## config.mk

```make
export PLATFORM = ihp-sg13g2
export DESIGN_NAME = datapath_seq
export DESIGN_NICKNAME = d
export VERILOG_FILES = /design/src/rtl/datapath_pkg.sv /design/src/rtl/regfile_p.sv /design/src/rtl/datapath_seq.sv
export SDC_FILE = /design/constraint.sdc
export NUM_CORES = 1
export LEC_CHECK = 0
export BUFFER_PORTS_ARGS = -buffer_cell sg13g2_buf_2
export CAP_MARGIN = 20
export CORE_MARGIN = 25
export CORE_UTILIZATION = 47
export CTS_CLUSTER_DIAMETER = 100
export DETAILED_ROUTE_END_ITERATION = 10
export PLACE_DENSITY = 0.77
export SKIP_LAST_GASP = 1
export SYNTH_ARGS = -nofsm -noshare
export SYNTH_HDL_FRONTEND = slang
export SYNTH_SLANG_ARGS = --single-unit
```

## constraint.sdc

```tcl
create_clock -name clk -period 5.8 [get_ports clk]
set_input_delay 0.58 -clock clk [delete_from_list [all_inputs] [get_ports clk]]
set_output_delay 0.58 -clock clk [all_outputs]
set_load 0.05 [all_outputs]
```

## src/rtl/datapath_pkg.sv

```systemverilog
// Shared encodings for the self-sequencing datapath: ALU/shift/writeback
// select codes, the controller state encoding and status bit positions.
package datapath_pkg;

   // ALU operation codes
   localparam logic [1:0] ALU_ADD  = 2'b00;
   localparam logic [1:0] ALU_SUB  = 2'b01;
   localparam logic [1:0] ALU_AND  = 2'b10;
   localparam logic [1:0] ALU_NOTB = 2'b11;

   // B-operand shifter codes
   localparam logic [1:0] SH_NONE = 2'b00;
   localparam logic [1:0] SH_LSL1 = 2'b01;
   localparam logic [1:0] SH_LSR1 = 2'b10;
   localparam logic [1:0] SH_ASR1 = 2'b11;

   // Writeback source select codes
   localparam logic [1:0] VSEL_C     = 2'b00;
   localparam logic [1:0] VSEL_PC    = 2'b01;
   localparam logic [1:0] VSEL_IMM8  = 2'b10;
   localparam logic [1:0] VSEL_MDATA = 2'b11;

   // Status register bit positions ({V,N,Z})
   localparam int STAT_Z = 0;
   localparam int STAT_N = 1;
   localparam int STAT_V = 2;

   // Controller states: one operation walks IDLE->RDA->RDB->EXEC->WB->IDLE
   typedef enum logic [2:0] {
      ST_IDLE = 3'd0,
      ST_RDA  = 3'd1,
      ST_RDB  = 3'd2,
      ST_EXEC = 3'd3,
      ST_WB   = 3'd4
   } state_e;

endpackage

```

## src/rtl/regfile_p.sv

```systemverilog
// Parametrised register file: synchronous write, combinational read,
// asynchronous clear. With DATAPATH_SEQ_DBG_EN defined a second,
// read-only debug port is added.
module regfile_p #(
   parameter int WIDTH = 16,
   parameter int NREGS = 8,
   localparam int AW   = $clog2(NREGS)
) (
   input  logic             clk,
   input  logic             rst_n,
   input  logic             we_i,
   input  logic [AW-1:0]    waddr_i,
   input  logic [WIDTH-1:0] wdata_i,
   input  logic [AW-1:0]    raddr_i,
   output logic [WIDTH-1:0] rdata_o
`ifdef DATAPATH_SEQ_DBG_EN
   ,
   input  logic [AW-1:0]    dbg_addr_i,
   output logic [WIDTH-1:0] dbg_data_o
`endif
);

   logic [WIDTH-1:0] mem_q [NREGS];

   // Storage: cleared on reset, one write port
   always_ff @(posedge clk or negedge rst_n) begin
      if (!rst_n) begin
         for (int i = 0; i < NREGS; i++) begin
            mem_q[i] <= '0;
         end
      end else if (we_i) begin
         mem_q[waddr_i] <= wdata_i;
      end
   end

   assign rdata_o = mem_q[raddr_i];

`ifdef DATAPATH_SEQ_DBG_EN
   assign dbg_data_o = mem_q[dbg_addr_i];
`endif

endmodule

```

## src/rtl/datapath_seq.sv

```systemverilog
// Self-sequencing datapath. One decoded operation is accepted per
// op_valid/op_ready handshake and walked through read-A, read-B, execute
// and writeback; done pulses during writeback.
// Optional macro DATAPATH_SEQ_DBG_EN adds dbg_addr/dbg_data register peek.
module datapath_seq
   import datapath_pkg::*;
#(
   parameter int WIDTH = 16,
   parameter int NREGS = 8,
   parameter int PCW   = 9,
   localparam int AW   = $clog2(NREGS)
) (
   input  logic             clk,
   input  logic             rst_n,
   input  logic             op_valid,
   output logic             op_ready,
   input  logic [AW-1:0]    op_rd,
   input  logic [AW-1:0]    op_rn,
   input  logic [AW-1:0]    op_rm,
   input  logic [1:0]       op_alu,
   input  logic [1:0]       op_shift,
   input  logic             op_asel,
   input  logic             op_bsel,
   input  logic [1:0]       op_vsel,
   input  logic             op_write,
   input  logic             op_loads,
   input  logic [WIDTH-1:0] sximm8,
   input  logic [WIDTH-1:0] sximm5,
   input  logic [PCW-1:0]   pc,
   input  logic [WIDTH-1:0] mdata,
   output logic             done,
   output logic [WIDTH-1:0] result,
   output logic [2:0]       status
`ifdef DATAPATH_SEQ_DBG_EN
   ,
   input  logic [AW-1:0]    dbg_addr,
   output logic [WIDTH-1:0] dbg_data
`endif
);

   state_e state_q, state_d;

   // Captured operation
   logic [AW-1:0]    rd_q, rn_q, rm_q;
   logic [1:0]       alu_q, shift_q, vsel_q;
   logic             asel_q, bsel_q, write_q, loads_q;
   logic [WIDTH-1:0] sx8_q, sx5_q;
   logic [PCW-1:0]   pc_q;

   // Datapath registers
   logic [WIDTH-1:0] a_q, b_q, c_q;
   logic [2:0]       status_q;

   logic             accept_s;
   logic [AW-1:0]    raddr_s;
   logic [WIDTH-1:0] rdata_s;
   logic [WIDTH-1:0] shifted_s, ain_s, bin_s, alu_out_s;
   logic             ovf_s;
   logic [2:0]       status_d;
   logic             we_s;
   logic [WIDTH-1:0] wdata_s, pc_ext_s;

   assign op_ready = (state_q == ST_IDLE);
   assign done     = (state_q == ST_WB);
   assign accept_s = op_valid && op_ready;
   assign result   = c_q;
   assign status   = status_q;

   // Controller state register
   always_ff @(posedge clk or negedge rst_n) begin
      if (!rst_n) begin
         state_q <= ST_IDLE;
      end else begin
         state_q <= state_d;
      end
   end

   // Controller next state: only the IDLE exit waits on a handshake
   always_comb begin
      state_d = state_q;
      case (state_q)
         ST_IDLE: begin
            if (accept_s) state_d = ST_RDA;
            else          state_d = ST_IDLE;
         end
         ST_RDA:  state_d = ST_RDB;
         ST_RDB:  state_d = ST_EXEC;
         ST_EXEC: state_d = ST_WB;
         ST_WB:   state_d = ST_IDLE;
         default: state_d = ST_IDLE;
      endcase
   end

   // Operation register: loaded only on the IDLE handshake
   always_ff @(posedge clk or negedge rst_n) begin
      if (!rst_n) begin
         rd_q    <= '0;
         rn_q    <= '0;
         rm_q    <= '0;
         alu_q   <= 2'b00;
         shift_q <= 2'b00;
         vsel_q  <= 2'b00;
         asel_q  <= 1'b0;
         bsel_q  <= 1'b0;
         write_q <= 1'b0;
         loads_q <= 1'b0;
         sx8_q   <= '0;
         sx5_q   <= '0;
         pc_q    <= '0;
      end else if (accept_s) begin
         rd_q    <= op_rd;
         rn_q    <= op_rn;
         rm_q    <= op_rm;
         alu_q   <= op_alu;
         shift_q <= op_shift;
         vsel_q  <= op_vsel;
         asel_q  <= op_asel;
         bsel_q  <= op_bsel;
         write_q <= op_write;
         loads_q <= op_loads;
         sx8_q   <= sximm8;
         sx5_q   <= sximm5;
         pc_q    <= pc;
      end
   end

   // One shared read port: rm in RDB, rn otherwise
   assign raddr_s = (state_q == ST_RDB) ? rm_q : rn_q;

   regfile_p #(
      .WIDTH (WIDTH),
      .NREGS (NREGS)
   ) u_regfile (
      .clk        (clk),
      .rst_n      (rst_n),
      .we_i       (we_s),
      .waddr_i    (rd_q),
      .wdata_i    (wdata_s),
      .raddr_i    (raddr_s),
      .rdata_o    (rdata_s)
`ifdef DATAPATH_SEQ_DBG_EN
      ,
      .dbg_addr_i (dbg_addr),
      .dbg_data_o (dbg_data)
`endif
   );

   // Shifter, operand select and ALU with status flag generation
   always_comb begin
      shifted_s = b_q;
      case (shift_q)
         SH_NONE: shifted_s = b_q;
         SH_LSL1: shifted_s = {b_q[WIDTH-2:0], 1'b0};
         SH_LSR1: shifted_s = {1'b0, b_q[WIDTH-1:1]};
         SH_ASR1: shifted_s = {b_q[WIDTH-1], b_q[WIDTH-1:1]};
         default: shifted_s = b_q;
      endcase

      if (asel_q) ain_s = '0;
      else        ain_s = a_q;
      if (bsel_q) bin_s = sx5_q;
      else        bin_s = shifted_s;

      alu_out_s = '0;
      ovf_s     = 1'b0;
      case (alu_q)
         ALU_ADD: begin
            alu_out_s = ain_s + bin_s;
            ovf_s     = (ain_s[WIDTH-1] == bin_s[WIDTH-1]) &&
                        (alu_out_s[WIDTH-1] != ain_s[WIDTH-1]);
         end
         ALU_SUB: begin
            alu_out_s = ain_s - bin_s;
            ovf_s     = (ain_s[WIDTH-1] != bin_s[WIDTH-1]) &&
                        (alu_out_s[WIDTH-1] != ain_s[WIDTH-1]);
         end
         ALU_AND: begin
            alu_out_s = ain_s & bin_s;
            ovf_s     = 1'b0;
         end
         ALU_NOTB: begin
            alu_out_s = ~bin_s;
            ovf_s     = 1'b0;
         end
         default: begin
            alu_out_s = '0;
            ovf_s     = 1'b0;
         end
      endcase

      status_d         = 3'b000;
      status_d[STAT_Z] = (alu_out_s == '0);
      status_d[STAT_N] = alu_out_s[WIDTH-1];
      status_d[STAT_V] = ovf_s;
   end

   // Operand, result and status registers, each loaded in its own phase
   always_ff @(posedge clk or negedge rst_n) begin
      if (!rst_n) begin
         a_q      <= '0;
         b_q      <= '0;
         c_q      <= '0;
         status_q <= 3'b000;
      end else begin
         if (state_q == ST_RDA) a_q <= rdata_s;
         if (state_q == ST_RDB) b_q <= rdata_s;
         if (state_q == ST_EXEC) begin
            c_q <= alu_out_s;
            if (loads_q) status_q <= status_d;
         end
      end
   end

   // Writeback source select; mdata is taken live on the WB edge
   always_comb begin
      pc_ext_s          = '0;
      pc_ext_s[PCW-1:0] = pc_q;
      we_s              = (state_q == ST_WB) && write_q;
      case (vsel_q)
         VSEL_C:     wdata_s = c_q;
         VSEL_PC:    wdata_s = pc_ext_s;
         VSEL_IMM8:  wdata_s = sx8_q;
         VSEL_MDATA: wdata_s = mdata;
         default:    wdata_s = c_q;
      endcase
   end

endmodule

```

==> results of run 1 <==
[per-layer routing]
layer	part of all wire, %	GRT usage (%)	up-vias
Metal1	-	-	5338
Metal2	53	22.2	5220
Metal5	0	0	-
Metal4	4.9	0.175	0
Metal3	42	13.1	392
[cell usage in the layout (no fill, tap or decap), types with 24 or more instances in the layout]
cell type and count:
inv_1 27, nand3_1 26, nand2b_1 28, mux2_1 259
o21ai_1 102, a221oi_1 25, nor2b_1 24, dfrbpq_1 242
nor2_1 95, buf_1 127, nand2_1 117, mux4_1 42
buf_16 33, nor3_1 28, buf_2 99, a21oi_1 68
[synth_stat cells]
master,n
and3_1,10
a21o_1,17
mux4_1,42
and4_1,5
buf_8,4
inv_1,26
nand2b_1,28
mux2_1,259
dfrbpq_1,242
nor2b_1,24
xnor2_1,10
a21oi_2,3
a22oi_1,18
nand3_1,26
a21oi_1,68
or2_1,8
and2_2,1
buf_1,90
or2_2,1
nor4_1,12
and2_1,11
or3_1,6
inv_2,1
or4_1,3
nor4_2,3
buf_16,1
nand3b_1,5
buf_2,11
a221oi_1,25
buf_4,8
nor2_2,5
o21ai_1,102
nand2b_2,1
nand2_2,1
nor3_1,28
nand2_1,117
nor3_2,1
nand4_1,14
nor2_1,95
[worst register-to-register path, stage by stage, from the launching register on]
cell	delay, ns
dfrbpq_1	0.23
buf_1	0.18
inv_1	0.21
a21oi_1	0.22
nand3_1	0.16
a21o_1	0.19
o21ai_1	0.19
buf_1	0.19
and3_1	0.19
o21ai_1	0.08
a21oi_1	0.16
a21o_1	0.12
nand4_1	0.21
nor4_1	0.24
nand4_1	0.17
o21ai_1	0.12
[registers in the layout (all words and copies together), names as in the netlist, 2 cells and up]
| signal | count |
|---|---|
| b_q | 16 |
| sx8_q | 16 |
| shift_q | 2 |
| u_regfile.mem_q | 128 |
| pc_q | 9 |
| sx5_q | 16 |
| rm_q | 3 |
| result | 16 |
| vsel_q | 2 |
| rd_q | 3 |
| status | 3 |
| state_q | 3 |
| rn_q | 3 |
| alu_q | 2 |
| a_q | 16 |
[cell families after synthesis]
group	after synthesis	synth area share [%]
xor gates and xnor gates	10	0.573
and+or+nand+nor	405	13.9
DFF	242	46.8
buffers and inverters	141	4.57
AOI/OAI and AO/OA	233	9.31
muxes	301	24.9
[stage by stage]
stage,instances,hold WS (ns)
6_report,1487,0.296
3_3_place_gp,1444,0.279
2_1_floorplan,1332,0.294
3_5_place_dp,1444,0.288
4_1_cts,1487,0.296
5_1_grt,1487,0.315
[cell type report]
type / instances / share of cell area (%)
clock inverter: 1 / 0.0195
multi-input combinational: 949 / 44.2
timing repair buffer: 226 / 6.53
inverter: 27 / 0.534
clock buffer: 42 / 6.13
sequential: 242 / 42.5
[worst paths after layout]
check	slack, ns	startpoint	endpoint	depth (start not counted)
worst min-delay path	0.30	status[2]$_DFFE_PN0P_	status[2]$_DFFE_PN0P_	2
worst max-delay path	2.80	bsel_q$_DFFE_PN0P_	status[0]$_DFFE_PN0P_	15
worst min register to register	0.30	status[2]$_DFFE_PN0P_	status[2]$_DFFE_PN0P_	2
min in group asynchronous	0.71	rst_n	u_regfile.mem_q[13]$_DFFE_PN0P_	2
worst max register to register	2.80	bsel_q$_DFFE_PN0P_	status[0]$_DFFE_PN0P_	15
max in group asynchronous	3.71	rst_n	a_q[2]$_DFFE_PN0P_	8
[report_power, final]
group / total [mW] / internal (mW) / switching [mW]
clock network: 1.42 / 0.939 / 0.483
logic: 3.38 / 1.56 / 1.82
registers: 3.49 / 3.18 / 0.311
total: 8.29 / 5.68 / 2.61
==> reports/results.ini, run 1 <==
[status]
status=finished clean

[worst_setup_path]
cp_slowest_stage_delay_ns=0.24
cp_cell_sequence=buf_1, inv_1, a21oi_1, nand3_1, a21o_1, o21ai_1, buf_1, and3_1, o21ai_1, a21oi_1, a21o_1, nand4_1, nor4_1, nand4_1, o21ai_1
critPathSlowestCell=nor4_1
crit_path_end_kind=flop
cp_num_buf_inv=3
worstPathArrival_ns=3.15
critical_path.top_delay_family=compound AO/OA/AOI/OAI gates
required_ns=5.95
cp_common_cell=o21ai_1
crit_fanout=8
crit_type=flop to flop
crit_path_start_kind=flop

[global_routing]
grt_max_degree=9
grt_remaining_overflow=0
grt_antenna_before_repair=0
grt_pass1_wl_um=81500
grt_usage_pct=8.62
grt_pass1_vias=11000

[synthesis]
ys_types=39
synth_top_area_share_pct=46.8
avgSynthCellArea_um2=19.0
yosysSeqAreaShare_pct=46.8
netlist_instances=1332
synth_fp_nets=1411
netlist_area_um2=25300
yosys.area.top_type=dfrbpq_1
ys_warn_count=1
ys_ff_latch=242
synthTopCellsByArea=dfrbpq_1 47%, mux2_1 19%, mux4_1 6.3%

[timing]
max_freq_mhz=334
skew_ns=0.0129
drv_slew=0
tns_ns=0
setup_violations=0
period_needed_ns=3.00
setup_slack_ns=2.80
tightest_slew_ns=0.579
drv_fanout=0
fin_crit_sh_pct=51.7
hold_viol=0
slew_headroom_pct=76.9
rsz0062_at_grt=no

[drt]
ant_nets=0
wirelength_um=53500
wl_metal3_um=22600
metal2_length_um=28300
dr.pass1.iters=5
drcViolationCount=0
wl_per_cell_um=36.0
num_vias=11000
wl_metal4_um=2610
dr.first_iter.drc_count=826
via_per_inst=7.36

[cells_and_area]
nNetsFinal=1565
multiInputGateArea_um2=12300
seqCellArea_um2=11900
antenna_cells=0
area_delta_synth_final_pct=9.97
n_fill_cell=2801
fin_util_pct=52.2
drive_gt1_share_pct=10.6
design_area_um2=27900

[die]
taps=0
start_util_pct=47.5
die_w_um=282
io_pins=100
chipHeight_um=282
design.die.area_um2=79600
design.core.area_um2=53300
num_rows=61

[pwr]
leakage_nw=1790
ir_worst_vdd_v=0.00344
cellPowerDensity_nw_per_um2=298
totalPowerFinal_mw=8.29

[cts]
ctsResizeCount=0
clk_transition_reported_paths_ns=0.02
hold_buffers=0
cts-buffers-inserted=40
cts_tree=done
cts_setup_buffers=0
cts_buffer_depth=3
htree_levels=3
clk-insertion-delay-late_ns=0.29
clkSinkCount=242
cts_root_buffer=buf_8

[placed_design]
place_area_um2=26200
place_congestion=0.498
dp_slack_ns=2.87
io_buffers=99
hpwlAfterDp_um=41900

[flow_run]
drv_cap=0

[worst_hold_path]
hold_path.class=flop to flop

Note: power is estimated with default switching activity, not from simulation.
==> inputs of run 2 (changes only) <==
Clock period 5.8 ns to 3 ns, I/O delays scaled along.
==> run 2 against run 1 <==
  * Setup slack got worse by 2.6 ns
  * Combinational power rose by 96%
  * Via count rose by 1.3%
  * Sequential power rose by 93%
  * Clock power rose by 92%
  * Register-to-register slack got worse by 2.6 ns
  * Final area rose by 0.61%
  * Critical path depth did not move
  * Fmax rose by 6.4%
  * Clock skew fell by 0.0020 ns
==> reports/results.ini, run 2 (synthesis gave the netlist of run 1 again) <==
[status]
status=finished clean  ; unchanged

[worst_hold_path]
hold_path.class=input port to flop  ; was flop to flop

[placed_design]
place_area_um2=26300  ; was 26,200 µm²
place_congestion=0.498  ; about the same
io_buffers=99  ; unchanged
hpwlAfterDp_um=41600  ; was 41,900 µm

[die]
design.die.area_um2=79600  ; unchanged
num_rows=61  ; unchanged
chipHeight_um=282  ; unchanged
die_w_um=282  ; unchanged
io_pins=100  ; unchanged
start_util_pct=47.5  ; unchanged
design.core.area_um2=53300  ; unchanged
taps=0  ; unchanged

[drt]
dr.first_iter.drc_count=760  ; was 826
wl_per_cell_um=35.1  ; was 36.0 µm
dr.pass1.iters=4  ; was 5
num_vias=11100  ; was 11,000
ant_nets=0  ; unchanged
via_per_inst=7.34  ; was 7.36
drcViolationCount=0  ; unchanged
wirelength_um=53100  ; was 53,500 µm

[global_routing]
grtUsagemetal3_pct=12.9  ; was 13.1%
use_metal2_pct=21.9  ; was 22.2%
grt_max_degree=9  ; unchanged
grt_antenna_before_repair=0  ; unchanged
grt_usage_pct=8.54  ; was 8.62%
grt.busiest_layer=Metal2  ; unchanged
gr-usage-metal4_pct=0.255  ; was 0.175%
grt_remaining_overflow=0  ; unchanged
grt_pass1_wl_um=81000  ; was 81,500 µm
grt_pass1_vias=11100  ; was 11,000

[worst_setup_path]
rr_startpoint=bsel_q$_DFFE_PN0P_  ; unchanged
rr_endpoint=result[15]$_DFFE_PN0P_  ; was status[0]$_DFFE_PN0P_
crit_path_start=bsel_q$_DFFE_PN0P_  ; unchanged
crit_fanout=8  ; unchanged
r2r_setup_slack_ns=0.18  ; was 2.80 ns
critPathCapture=result[15]$_DFFE_PN0P_  ; was status[0]$_DFFE_PN0P_
crit_path_end_kind=flop  ; unchanged
required_ns=3.16  ; was 5.95 ns
crit_type=flop to flop  ; unchanged
crit_path_start_kind=flop  ; unchanged
r2r_cells=15  ; unchanged
worstPathArrival_ns=2.98  ; was 3.15 ns

[timing]
hold_viol=0  ; unchanged
skew_ns=0.0109  ; was 0.0129 ns
rsz0062_at_grt=no  ; unchanged
tightest_slew_ns=0.560  ; was 0.579 ns
drv_fanout=0  ; unchanged
fin_crit_sh_pct=94.0  ; was 51.7%
period_needed_ns=2.82  ; was 3.00 ns
tns_ns=0  ; unchanged
max_freq_mhz=355  ; was 334 MHz
slew_headroom_pct=77.7  ; was 76.9%
setup_violations=0  ; unchanged
drv_slew=0  ; unchanged

[cells_and_area]
top_register=u_regfile.mem_q  ; unchanged
multiInputGateArea_um2=12300  ; unchanged
design_area_um2=28000  ; was 27,900 µm²
final_common_cell=mux2_1  ; unchanged
seqCellArea_um2=11900  ; unchanged
area_delta_synth_final_pct=10.6  ; was 9.97%
nNetsFinal=1589  ; was 1,565
final_cell_mix=259 x mux2_1, 242 x dfrbpq_1, 146 x buf_1  ; was 259 x mux2_1, 242 x dfrbpq_1, 127 x buf_1
n_fill_cell=2759  ; was 2,801
largest_register_ffs=128  ; unchanged
drive_gt1_share_pct=10.8  ; was 10.6%
antenna_cells=0  ; unchanged

[cts]
cts-buffers-inserted=40  ; unchanged
hold_buffers=0  ; unchanged
ctsResizeCount=0  ; unchanged
clkSinkCount=242  ; unchanged
clk_transition_reported_paths_ns=0.03  ; was 0.02 ns
cts_root_buffer=buf_8  ; unchanged
cts_tree=done  ; unchanged
clk-insertion-delay-late_ns=0.29  ; about the same
cts_buffer_depth=3  ; unchanged
htree_levels=3  ; unchanged
cts_setup_buffers=0  ; unchanged

[flow_run]
drv_cap=0  ; unchanged

[pwr]
ir_worst_vdd_v=0.00892  ; was 0.00344 V
leakage_nw=1780  ; was 1790 nW
cellPowerDensity_nw_per_um2=573  ; was 298 nW/µm²

-- run 2: cell types whose count changed in the layout (fill, tap and decap cells not counted), sizes merged --
cell / before / now
inv: 28 / 29
buf: 268 / 292
-- run 2: layout make-up --
cell class                      count  area share [%]
Timing Repair Buffer              250            7.15
Multi-Input combinational cell    949            44.0
Inverter                           27           0.531
Clock inverter                      2          0.0453
Sequential cell                   242            42.3
Clock buffer                       42            6.02
-- run 2: per-stage QoR --
step	setup slack [ns]	utilization, %	total power, mW	instances	hold slack, ns
finish	0.181	52.6	16.1	1512	0.198
global route	0.00168	52.6	16.8	1512	0.155
CTS	0.164	52.5	16.0	1508	0.175
detailed placement	0.174	49.3	13.2	1464	0.287
global placement	0.223	49.3	13.1	1464	0.277
floorplan	0.737	-	11.8	1332	0.294
-- run 2: report_power, final --
part	internal (mW)	switching, mW
combinational	3.07	3.55
clock	1.79	0.932
sequential	6.14	0.588
-- run 2: how the worst min path moves through the flow --
stage	from	to	cells past startpoint	slack, ns
3_5_place_dp	status[1]$_DFFE_PN0P_	status[1]$_DFFE_PN0P_	2	0.29
3_3_place_gp	status[2]$_DFFE_PN0P_	status[2]$_DFFE_PN0P_	2	0.28
6_report	sximm8[12]	sx8_q[12]$_DFFE_PN0P_	2	0.20
5_1_grt	sximm8[7]	sx8_q[7]$_DFFE_PN0P_	2	0.15
2_1_floorplan	a_q[3]$_DFFE_PN0P_	a_q[3]$_DFFE_PN0P_	2	0.29
4_1_cts	sximm8[7]	sx8_q[7]$_DFFE_PN0P_	2	0.17
-- run 2: worst max-delay path, stage by stage, from the launching register on --
cell and delay [ns]:
dfrbpq_1 0.22, buf_1 0.17, inv_1 0.10, buf_1 0.17, mux2_1 0.25, a21oi_1 0.20, a21oi_2 0.14, nor4_2 0.15
a221oi_1 0.10, a221oi_1 0.27, a21oi_2 0.16, o21ai_1 0.26, mux2_1 0.16, and4_1 0.17, and2_2 0.12, o21ai_1 0.06
-- run 2: layer usage --
| metal | vias up | wire, µm |
|---|---|---|
| Metal1 | 5386 | - |
| Metal2 | 5299 | 27900 |
| Metal3 | 408 | 22500 |
| Metal4 | 2 | 2710 |
| Metal5 | - | 19 |
==> inputs of run 3 (changes only) <==
Settings changed: SYNTH_HIERARCHICAL set to 1.
==> run 3 against run 2 <==
  * Die area increased by 0.33%
  * Critical path depth increased by 3
  * Routed wire length decreased by 2.1%
  * Sequential cell count unchanged
  * Synthesized cell count decreased by 1.2%
  * Sequential power increased by 2%
==> reports/results.ini, run 3 <==
[global_routing]
grt_pass1_vias=10900  ; was 11,100
grtUsagemetal3_pct=13.0  ; was 12.9%
grt_max_degree=9  ; unchanged
gr-usage-metal4_pct=0.346  ; was 0.255%
grt_usage_pct=8.34  ; was 8.54%
grt_pass1_wl_um=78800  ; was 81,000 µm
grt_antenna_before_repair=0  ; unchanged
grt_remaining_overflow=0  ; unchanged
grt.busiest_layer=Metal2  ; unchanged
use_metal2_pct=20.8  ; was 21.9%

[synthesis]
synth_flop_cell=dfrbpq_1  ; unchanged
synthTopCellsByArea=dfrbpq_1 47%, mux2_1 18%, mux4_1 6.3%  ; was dfrbpq_1 47%, mux2_1 19%, mux4_1 6.3%
synth_fp_nets=1395  ; was 1,411
netlist_area_um2=25400  ; was 25,300 µm²
avgSynthCellArea_um2=19.3  ; was 19.0 µm²
ys_types=35  ; was 39
yosys.cell_count.top_type=mux2_1  ; unchanged
ys_warn_count=4  ; was 1
ys_ff_latch=242  ; unchanged
synth_top_area_share_pct=46.6  ; was 46.8%
yosys.area.top_type=dfrbpq_1  ; unchanged
yosysSeqAreaShare_pct=46.6  ; was 46.8%
netlist_instances=1316  ; was 1,332
yosys-top-cells-count=250 x mux2_1, 242 x dfrbpq_1, 96 x nand2_1, 96 x nor2_1, 94 x o21ai_1  ; was 259 x mux2_1, 242 x dfrbpq_1, 117 x nand2_1

[timing]
max_freq_mhz=350  ; was 355 MHz
slew_headroom_pct=78.3  ; was 77.7%
rsz0062_at_grt=yes  ; was no
drv_slew=0  ; unchanged
tightest_slew_ns=0.545  ; was 0.560 ns
fin_crit_sh_pct=95.2  ; was 94.0%
drv_fanout=0  ; unchanged
setup_slack_ns=0.144  ; was 0.181 ns
hold_viol=0  ; unchanged
skew_ns=0.00412  ; was 0.0109 ns
setup_violations=0  ; unchanged
period_needed_ns=2.86  ; was 2.82 ns

[cts]
clk_transition_reported_paths_ns=0.03  ; about the same
cts_root_buffer=buf_8  ; unchanged
hold_buffers=0  ; unchanged
htree_levels=3  ; unchanged
cts-buffers-inserted=40  ; unchanged
cts_buffer_depth=3  ; unchanged
cts_tree=done  ; unchanged
clk-insertion-delay-late_ns=0.29  ; about the same
clkSinkCount=242  ; unchanged

[die]
start_util_pct=47.6  ; was 47.5%
design.core.area_um2=53500  ; was 53,300 µm²
io_pins=100  ; unchanged
design.die.area_um2=79900  ; was 79,600 µm²
taps=0  ; unchanged
num_rows=61  ; unchanged
chipHeight_um=283  ; was 282 µm
die_w_um=283  ; was 282 µm

[flow_run]
drv_cap=0  ; unchanged

[cells_and_area]
final_cell_mix=250 x mux2_1, 241 x dfrbpq_1, 137 x buf_1  ; was 259 x mux2_1, 242 x dfrbpq_1, 146 x buf_1
final_common_cell=mux2_1  ; unchanged
nNetsFinal=1570  ; was 1,589
n_fill_cell=2840  ; was 2,759
fin_util_pct=52.5  ; was 52.6%
area_delta_synth_final_pct=10.3  ; was 10.6%
multiInputGateArea_um2=12300  ; about the same
fin_cells=1492  ; was 1,512
top_register=u_regfile/mem_q  ; was u_regfile.mem_q
antenna_cells=0  ; unchanged
seqCellArea_um2=11900  ; about the same
largest_register_ffs=128  ; unchanged
drive_gt1_share_pct=13.2  ; was 10.8%

[worst_setup_path]
critPathSlowestCell=dfrbpq_1  ; was a221oi_1
crit_fanout=8  ; unchanged
cp_cell_sequence=buf_4, mux2_1, nor2_1, nor2_1, nor2_2, o21ai_1, nor3_1, a21oi_2, nand4_1, nand4_1, buf_2, a221oi_1, buf_2, or4_1, nand4_1, o21ai_1, and4_1, o21ai_1  ; was buf_1, inv_1, buf_1, mux2_1, a21oi_1, a21oi_2, nor4_2, a221oi_1, a221oi_1, a21oi_2, o21ai_1, mux2_1, and4_1, and2_2, o21ai_1
critical_path.top_delay_family=simple AND/OR/NAND/NOR gates  ; was compound AO/OA/AOI/OAI gates
required_ns=3.16  ; about the same
cp_num_buf_inv=3  ; unchanged
crit_path_end_kind=flop  ; unchanged
crit_path_start_kind=flop  ; unchanged
worstPathArrival_ns=3.02  ; was 2.98 ns
cp_slowest_stage_delay_ns=0.25  ; was 0.27 ns
crit_type=flop to flop  ; unchanged

[placed_design]
io_buffers=99  ; unchanged
hpwlAfterDp_um=40900  ; was 41,600 µm
place_inst=1441  ; was 1,464
dp_slack_ns=0.0795  ; was 0.174 ns
place_congestion=0.502  ; was 0.498

[pwr]
leakage_nw=1780  ; about the same
cellPowerDensity_nw_per_um2=600  ; was 573 nW/µm²
ir_worst_vdd_v=0.00987  ; was 0.00892 V

[drt]
wl_per_cell_um=34.8  ; was 35.1 µm
dr.pass1.iters=5  ; was 4
via_per_inst=7.23  ; was 7.34
drcViolationCount=0  ; unchanged
num_vias=10800  ; was 11,100
ant_nets=0  ; unchanged
wirelength_um=52000  ; was 53,100 µm
dr.first_iter.drc_count=896  ; was 760

[worst_hold_path]
hold_path.class=input port to flop  ; unchanged

[status]
status=finished clean  ; unchanged

run 3: cell count changes after synthesis, moves of 8 or more:
cell     before  now
nand2_1     117   96
mux2_2        0   16
buf_8         4   16
mux2_1      259  250
o21ai_1     102   94
run 3: final cells by class:
class | instances | area share [%]
repair buffers | 252 | 7.33
clock buffers | 42 | 6.09
multi-input cells | 927 | 43.8
flip-flops and latches | 242 | 42.3
clock inverters | 1 | 0.0194
inverters | 28 | 0.550
run 3: report_power, final:
group,internal (mW),switching (mW)
clock network,1.82,0.936
registers,6.24,0.647
logic,3.33,3.86
run 3: kinds of logic after synthesis:
| group | after synthesis | share of synthesized area, % |
|---|---|---|
| and+or+nand+nor | 372 | 12.4 |
| AOI/OAI and AO/OA | 235 | 9.40 |
| xor gates and xnor gates | 12 | 0.685 |
| DFF | 242 | 46.6 |
| buffers and inverters | 147 | 5.50 |
| muxes | 308 | 25.4 |
run 3: path summary, 6_finish.rpt:
path	startpoint	to	slack [ns]	cells past startpoint
max	shift_q[0]$_DFFE_PN0P_	result[15]$_DFFE_PN0P_	0.14	18
min	sximm5[13]	sx5_q[13]$_DFFE_PN0P_	0.20	2
max reg2reg	shift_q[0]$_DFFE_PN0P_	result[15]$_DFFE_PN0P_	0.14	18
min reg2reg	result[14]$_DFFE_PN0P_	result[14]$_DFFE_PN0P_	0.29	2
max in group asynchronous	rst_n	b_q[4]$_DFFE_PN0P_	1.79	5
min in group asynchronous	rst_n	sx8_q[12]$_DFFE_PN0P_	0.30	1
run 3: routing by layer:
metal,up-vias,routed length [µm]
Metal5,-,33
Metal4,8,2450
Metal3,341,22400
Metal2,5117,27100
Metal1,5318,-
run 3: stage by stage:
stage / hold WS [ns] / total power, mW / instance area [µm²] / TNS (ns)
detailed placement: 0.291 / 13.9 / 26200 / 0
CTS: 0.175 / 16.7 / 27900 / 0
finish: 0.203 / 16.8 / 28100 / 0
floorplan: 0.297 / 12.2 / 25400 / 0
global placement: 0.295 / 13.7 / 26200 / 0
global route: 0.166 / 17.6 / 28100 / -0.192
run 3: timing repair:
action | CTS | global route
setup buffers | 0 | 8
setup endpoints to repair | 0 | 6
gates resized for setup | 0 | 18
